$ cat src/rtl/hdmi_audio_pkg.sv
// hdmi_audio_pkg: shared types and constants for the HDMI audio sample FIFO
package hdmi_audio_pkg;
  localparam int CSB_FRAME = 192;
  typedef struct packed {logic [15:0] r, l;} stereo_t;
  typedef enum logic {PRIME, RUN} afifo_state_t;
endpackage

$ cat src/rtl/audio_sample_ram.sv
// audio_sample_ram: DEPTH x 32 simple dual-port RAM with registered read, no reset
module audio_sample_ram
  import hdmi_audio_pkg::*;
#(
  parameter int DEPTH = 64,
  parameter int AW    = 6
) (
  input  logic          clk,
  input  logic          we,
  input  logic [AW-1:0] waddr,
  input  stereo_t       wdata,
  input  logic          re,
  input  logic [AW-1:0] raddr,
  output stereo_t       rdata
);
  stereo_t mem [DEPTH];
  always_ff @(posedge clk) begin
    if (we) mem[waddr] <= wdata;
    if (re) rdata <= mem[raddr];
  end
endmodule

$ cat src/rtl/hdmi_audio_fifo.sv
// hdmi_audio_fifo: PCM sample buffer with low-water priming, silence on underflow and IEC 60958 frame count
module hdmi_audio_fifo
  import hdmi_audio_pkg::*;
#(
  parameter int DEPTH     = 64,
  parameter int AW        = 6,
  parameter int LOW_WATER = 16
) (
  input  logic          clk,
  input  logic          rst_n,
  input  logic          audio_w,
  input  logic [31:0]   audio,
  input  logic          rd,
  output logic [15:0]   lsample,
  output logic [15:0]   rsample,
  output logic [7:0]    csb,
  output logic          frame_b,
  output logic [AW:0]   level,
  output logic          streaming,
  output logic          underflow,
  output logic          overflow,
  input  logic          clr_flags
);
  logic [AW-1:0] wptr, rptr;
  afifo_state_t state;
  stereo_t q;
  logic popped, pop, wr_ok, under_ev;
  assign pop      = rd && state == RUN && level != '0;
  assign under_ev = rd && state == RUN && level == '0;
  assign wr_ok    = audio_w && (level < (AW+1)'(DEPTH) || pop);
  audio_sample_ram #(.DEPTH(DEPTH), .AW(AW)) u_ram (
    .clk   (clk),
    .we    (wr_ok),
    .waddr (wptr),
    .wdata (stereo_t'(audio)),
    .re    (pop),
    .raddr (rptr),
    .rdata (q)
  );
  // RAM output has no reset; popped gates it so reset and silent reads show zero
  assign {rsample, lsample} = popped ? q : '0;
  assign frame_b   = csb == '0;
  assign streaming = state == RUN;
  always_ff @(posedge clk or negedge rst_n) begin
    if (!rst_n) begin
      wptr      <= '0;
      rptr      <= '0;
      level     <= '0;
      state     <= PRIME;
      popped    <= 1'b0;
      csb       <= '0;
      underflow <= 1'b0;
      overflow  <= 1'b0;
    end else begin
      if (wr_ok) wptr <= wptr + 1'b1;
      if (pop) rptr <= rptr + 1'b1;
      level <= level + (AW+1)'(wr_ok) - (AW+1)'(pop);
      if (rd) begin
        popped <= pop;
        csb    <= csb == 8'(CSB_FRAME - 1) ? '0 : csb + 8'd1;
      end
      underflow <= under_ev | (underflow & ~clr_flags);
      overflow  <= (audio_w & ~wr_ok) | (overflow & ~clr_flags);
      state     <= state == PRIME ? (level >= (AW+1)'(LOW_WATER) ? RUN : PRIME)
                                  : (under_ev ? PRIME : RUN);
    end
  end
endmodule

$ cat config.mk
export PLATFORM = ihp-sg13g2
export DESIGN_NAME = hdmi_audio_fifo
export DESIGN_NICKNAME = d
export VERILOG_FILES = /design/src/rtl/hdmi_audio_pkg.sv /design/src/rtl/audio_sample_ram.sv /design/src/rtl/hdmi_audio_fifo.sv
export SDC_FILE = /design/constraint.sdc
export NUM_CORES = 2
export LEC_CHECK = 0
export BUFFER_PORTS_ARGS = -buffer_cell sg13g2_buf_2
export CAP_MARGIN = 20
export CORE_UTILIZATION = 50
export DETAILED_ROUTE_END_ITERATION = 10
export PLACE_DENSITY = 0.71
export SYNTH_ARGS = -nofsm -noshare
export SYNTH_HDL_FRONTEND = slang
export SYNTH_SLANG_ARGS = --single-unit
export TNS_END_PERCENT = 100
$ cat constraint.sdc
create_clock -name clk -period 3.6 [get_ports clk]
set_input_delay 0.18 -clock clk [delete_from_list [all_inputs] [get_ports clk]]
set_output_delay 0.18 -clock clk [all_outputs]
set_load 0.01 [all_outputs]
# ---- After elaboration in Yosys (flattened, before gate mapping)
# Memories as Yosys holds them, arrays and structs flattened. A register that Yosys moved wholly into a read port is not among the register bits.
# Index checks and enable logic that the tools add are counted.
# Widths: inputs -> output; s select.
dict set report word_totals {
  register_bits 31
  ram_bits 2048
  inputBits 37
  out_inout_bits 51
  wordCells 39
  memories 1
}
# name depth word_bits read_ports rd_clocked_by_memory_dff wr line_no
set mem_list {}
lappend mem_list {u_ram.mem 64 32 1 1 1 audio_sample_ram.sv:16} ;# stereo_t mem [DEPTH];
dict set report op_classes {
  addsub 5
  magnitude_cmp 2
  eq_ne 1
  n_mux 7
  n_bitwise 7
  reduce_logical 8
}
# operator n
set ops {}
lappend ops {{$mux 32} 1}
lappend ops {{$add 6x1->6 const B} 2}
lappend ops {{$add 8x1->8 const B} 1}
lappend ops {{$eq 8x8->1 const B} 1}
lappend ops {{$logic_not 8->1} 1}
lappend ops {{$mux 8} 1}
lappend ops {{$add 7x1->7} 1}
lappend ops {{$ge 7x5->1 const B} 1}
lappend ops {{$logic_not 7->1} 1}
lappend ops {{$lt 7x7->1 const B} 1}
lappend ops {{$reduce_bool 7->1} 1}
lappend ops {{$sub 7x1->7} 1}
lappend ops {{$mux 1} 5}
lappend ops {{$logic_and 1x1->1} 4}
lappend ops {{$and 1x1->1} 3}
lappend ops {{$not 1->1} 2}
lappend ops {{$or 1x1->1} 2}
lappend ops {{$logic_or 1x1->1} 1}

# ---- Depth between registers and ports, before layout
dict set report logic_depth {
  depth_word 7
  depth_mapped 12
  mapped_depth_nobuf 6
}

# ---- Hierarchy
# A second synthesis with hierarchy kept.
dict set report unflattened {
  hier_cells 6320
  hier_area_um2 182112.0
}
# module instances cells_per_inst area_per_inst_um2 seq_area_each_um2
set modules_own_cells {}
lappend modules_own_cells {audio_sample_ram 1 6148 179102.0 101896.7}
lappend modules_own_cells {hdmi_audio_fifo 1 172 3009.9 1518.7}

# ---- Worst setup path after synthesis
# OpenSTA, ideal clock, no wires.
dict set report synth_path {
  kind {reg-to-reg}
  startpoint {register state, in the netlist streaming}
  endpoint {memory u_ram.mem[7][10] in the netlist's numbering}
  setup_ps 122
  arrival_ps 1311
  required_time_ps 3478
  slack_ps 2166
  path_stages_with_launch 12
  path_buffers 5
  period_less_slack_ps 1434
  cell_sequence {dfrbpq_1 and2_2 buf_8 o21ai_1 buf_8 nor2_2 nand4_1 buf_4 nor3_2 buf_8 buf_16 mux2_1}
}
dict set report synth_between {
  elab_chain_cells 6
}
# item line_no
set synth_rtl {}
lappend synth_rtl {{from (decl)} hdmi_audio_fifo.sv:25} ;# afifo_state_t state;
lappend synth_rtl {{from (signal assigned)} hdmi_audio_fifo.sv:64} ;# state <= state == PRIME ? (level >= (AW+1)'(LOW_WATER) ? RUN : PRIME)
lappend synth_rtl {{$logic_and 1x1->1 (2 in a row)} hdmi_audio_fifo.sv:28} ;# assign pop = rd && state == RUN && level != '0;
lappend synth_rtl {{$logic_or 1x1->1} hdmi_audio_fifo.sv:30} ;# assign wr_ok = audio_w && (level < (AW+1)'(DEPTH) || pop);
lappend synth_rtl {{$logic_and 1x1->1} hdmi_audio_fifo.sv:30}
lappend synth_rtl {{$mux 1} audio_sample_ram.sv:18} ;# if (we) mem[waddr] <= wdata;
lappend synth_rtl {{$mux 1 (not written as such)} audio_sample_ram.sv:18}
lappend synth_rtl {{to (decl)} audio_sample_ram.sv:16}
# Every way passes these cells.

# ---- Worst setup path in the final report
dict set report layout_path {
  startpoint {register state, in the netlist streaming}
  endpoint {memory u_ram.mem[31][9] in the netlist's numbering}
}
# Same word-level chain as after synthesis.

==> results.yml <==
outcome:
  status: "finished with violations"
  failed_checks: "max-fanout violations"
power:
  share_comb_of_total_power_pct: 22.6
  p_leak_nw: 11000
  p_clk_share_pct: 28.3
  power_density_nw_per_um2: 373
  irDropWorstVdd_uv: 11100
  switchingPower_mw: 18.0
  sw_frac_of_total_pct: 22.8
  seq_power_share_pct: 49.1
  power_mw: 79.0
  intPower_mw: 61.0
hold_path:
  hold_class: "in -> reg"
cts:
  cts_buffers: 345
  insertion_delay_ns: 0.46
  clk_path_buf_depth: 4
  cts_sinks: 2111
  post-cts-setup-buffers: 0
  htree_levels: 6
  cts_tree: "done"
  clockRootBuffer: "buf_16"
  clkTransAtPathRegs_ns: 0.02
timing:
  max_slew_margin_pct: 56.1
  worstMarginPinSlew_ns: 1.10
  slew_viol_final: 0
  rsz0062_at_grt: "false"
  fin_worst_skew_ns: 0.0211
  finalCritPeriodShare_pct: 78.0
  fmax_mhz: 356
  finalHoldViolCount: 0
  drv_fanout: 2
  totalNegativeSetupSlack_ns: 0
  fin_crit_ns: 2.81
  setup_viol: 0
critical_path:
  endpoint_kind: "flip-flop"
  cp.required_ns: 3.93
  worst_ep_arrival_time_ns: 3.14
  critical_path.cell_chain: "nand2_2 -> a21oi_1 -> nand2_2 -> nor2_1 -> nand2_1 -> buf_2 -> buf_1 -> mux2_1"
  crit_buf_inv: 2
  critPathMostFrequentCell: "nand2_2"
  criticalPathCategory: "reg -> reg"
  cp_slowest_cell: "nand2_1"
  slowest_delay_ns: 0.72
  critical_path.max_fanout: 8
  critPathLaunchType: "flip-flop"
  crit_family: "simple AND/OR/NAND/NOR gates"
drt:
  wl_per_cell_um: 41.2
  detail_route.iter0.violations: 4035
  drt.antenna.violating_nets: 0
  drc: 0
  drt_wl_total_mm: 408
  viasPerCell: 6.34
  vias: 62777
  dr.pass1.iters: 5
floorplanning:
  fp-row-count: 159
  pin_count: 88
  core_um2: 363000
  die_height_um: 640
  die_x_um: 640
  die-area_um2: 409000
  initial_core_util_pct: 50.3
  taps: 0
grt:
  globalRouteOverflowTotal: 0
  grt_pass1_wl_mm: 578
  grtUsageTotal_pct: 12.5
  antenna_found_initial: 5
  grt_max_degree: 17
  grt_pass1_vias: 66353
layout:
  layout_commonest_cell: "mux2_1"
  final_cell_mix: "mux2_1, dfrbpq_1, tiehi"
  ff_latch_area_um2: 103000
  post-route-util_pct: 58.5
  fillers: 17228
  nets: 9921
  syn_to_final_growth_pct: 16.1
  multi_input_area_um2: 67200
  drive_gt1_share_pct: 6.38
place:
  dp_hpwl_mm: 308
  io_buffers: 87
  gp_congestion: 0.479
synth:
  synthDistinctLibCells: 37
  synth-seq-cells: 2111
  synth.avg_cell_area_um2: 25.7
  yosysWarnings: 1
  ys_seq_area_share_pct: 56.6
  syn_area_um2: 183000
  synth_cells: 7113
job:
  drv_cap: 0
## layer usage
metal | track usage [%] | up-vias | routed length (um) | part of all wire (%)
Metal5 | 0.277 | - | 2610 | 0.64
Metal4 | 0.486 | 84 | 13500 | 3.3
Metal3 | 21.7 | 1501 | 193000 | 47
Metal2 | 28.2 | 30045 | 200000 | 49
Metal1 | - | 31147 | - | -
## cells in the mapped netlist (all sizes together)
cell	instances	area [um^2]
or3	1	12.7
a221oi	84	1220
a21o	13	165
nand3b	3	38.1
a21oi	62	562
nand2b	432	3920
tiehi	1	7.26
xnor2	19	276
nand2	125	914
nor4	10	120
o21ai	416	3770
and2	59	537
nand3	92	835
and3	9	114
nor2	112	856
dfrbpq	2111	103000
nor2b	19	172
mux2	2151	39000
buf	839	12000
mux4	322	12300
a22oi	163	1770
or2	9	81.6
nor3	7	70.8
and4	18	261
nand4	17	185
inv	15	83.5
xor2	4	58.1
## flip-flops by register name, summed over array words and instances (netlist names)
| name | count |
|---|---|
| level | 7 |
| underflow | 1 |
| u_ram.rdata | 32 |
| csb | 8 |
| streaming | 1 |
| overflow | 1 |
| rptr | 6 |
| popped | 1 |
| u_ram.mem | 2048 |
| wptr | 6 |
## worst paths after layout
path                                start          endpoint  slack (ns)  cells past startpoint
worst min-delay path            clr_flags         underflow        0.25                      3
worst max register to register  streaming  u_ram.mem[31][9]        0.79                      8
worst max-delay path            streaming  u_ram.mem[31][9]        0.79                      8
max in group asynchronous           rst_n           wptr[3]        2.56                      4
min in group asynchronous           rst_n            csb[7]        0.28                      2
worst min register to register     csb[2]            csb[2]        0.30                      1
## final cells by class
cell class / instances / share of cell area, %
antenna: 2 / 0.00513
clock buffer: 369 / 7.89
clock inverter: 1 / 0.00257
inverter: 15 / 0.0393
multi-input combinational: 4147 / 31.7
sequential: 2111 / 48.8
tie: 2080 / 7.12
timing repair buffer: 1184 / 4.49
## what timing repair did
item                      4_1_cts  5_1_grt
resized for setup               0        0
hold endpoints to repair      166        2
hold buffers                   36        1
## power by group through the flow
| stage | logic [mW] | registers (mW) | clock network, mW |
|---|---|---|---|
| floorplan | 13.3 | 38.3 | 0 |
| global placement | 17.4 | 38.9 | 0 |
| detailed placement | 17.5 | 39.0 | 0 |
| CTS | 17.7 | 38.8 | 22.3 |
| global route | 19.0 | 39.1 | 23.2 |
| finish | 17.8 | 38.8 | 22.4 |
## per-stage QoR
stage / worst slack, ns / hold WS (ns) / cell area [um^2] / cells
finish: 0.791 / 0.248 / 212000 / 9909
global route: 0.704 / 0.0940 / 212000 / 9909
CTS: 0.835 / 0.00779 / 212000 / 9906
detailed placement: 0.798 / 0.287 / 195000 / 9500
global placement: 0.820 / 0.282 / 195000 / 9500
floorplan: 2.17 / 0.261 / 198000 / 9192
## cell families (layout without fill, tap and decap cells)
group	count (synthesis)	after routing	synth area share [%]
XOR/XNOR	23	23	0.183
AO/OA/AOI/OAI	738	738	4.10
AND/OR/NAND/NOR	913	913	4.44
other	1	2082	0.00397
buffers and inverters	854	1569	6.59
multiplexers	2473	2473	28.1
flip-flops	2111	2111	56.6
## worst reg2reg max path, stage by stage, from the launching register on
cell and delay (ns):
dfrbpq_1 0.21, nand2_2 0.09, a21oi_1 0.43, nand2_2 0.22, nor2_1 0.26, nand2_1 0.72
buf_2 0.36, buf_1 0.22, mux2_1 0.18
No activity file was read; power rests on OpenSTA's default activity.
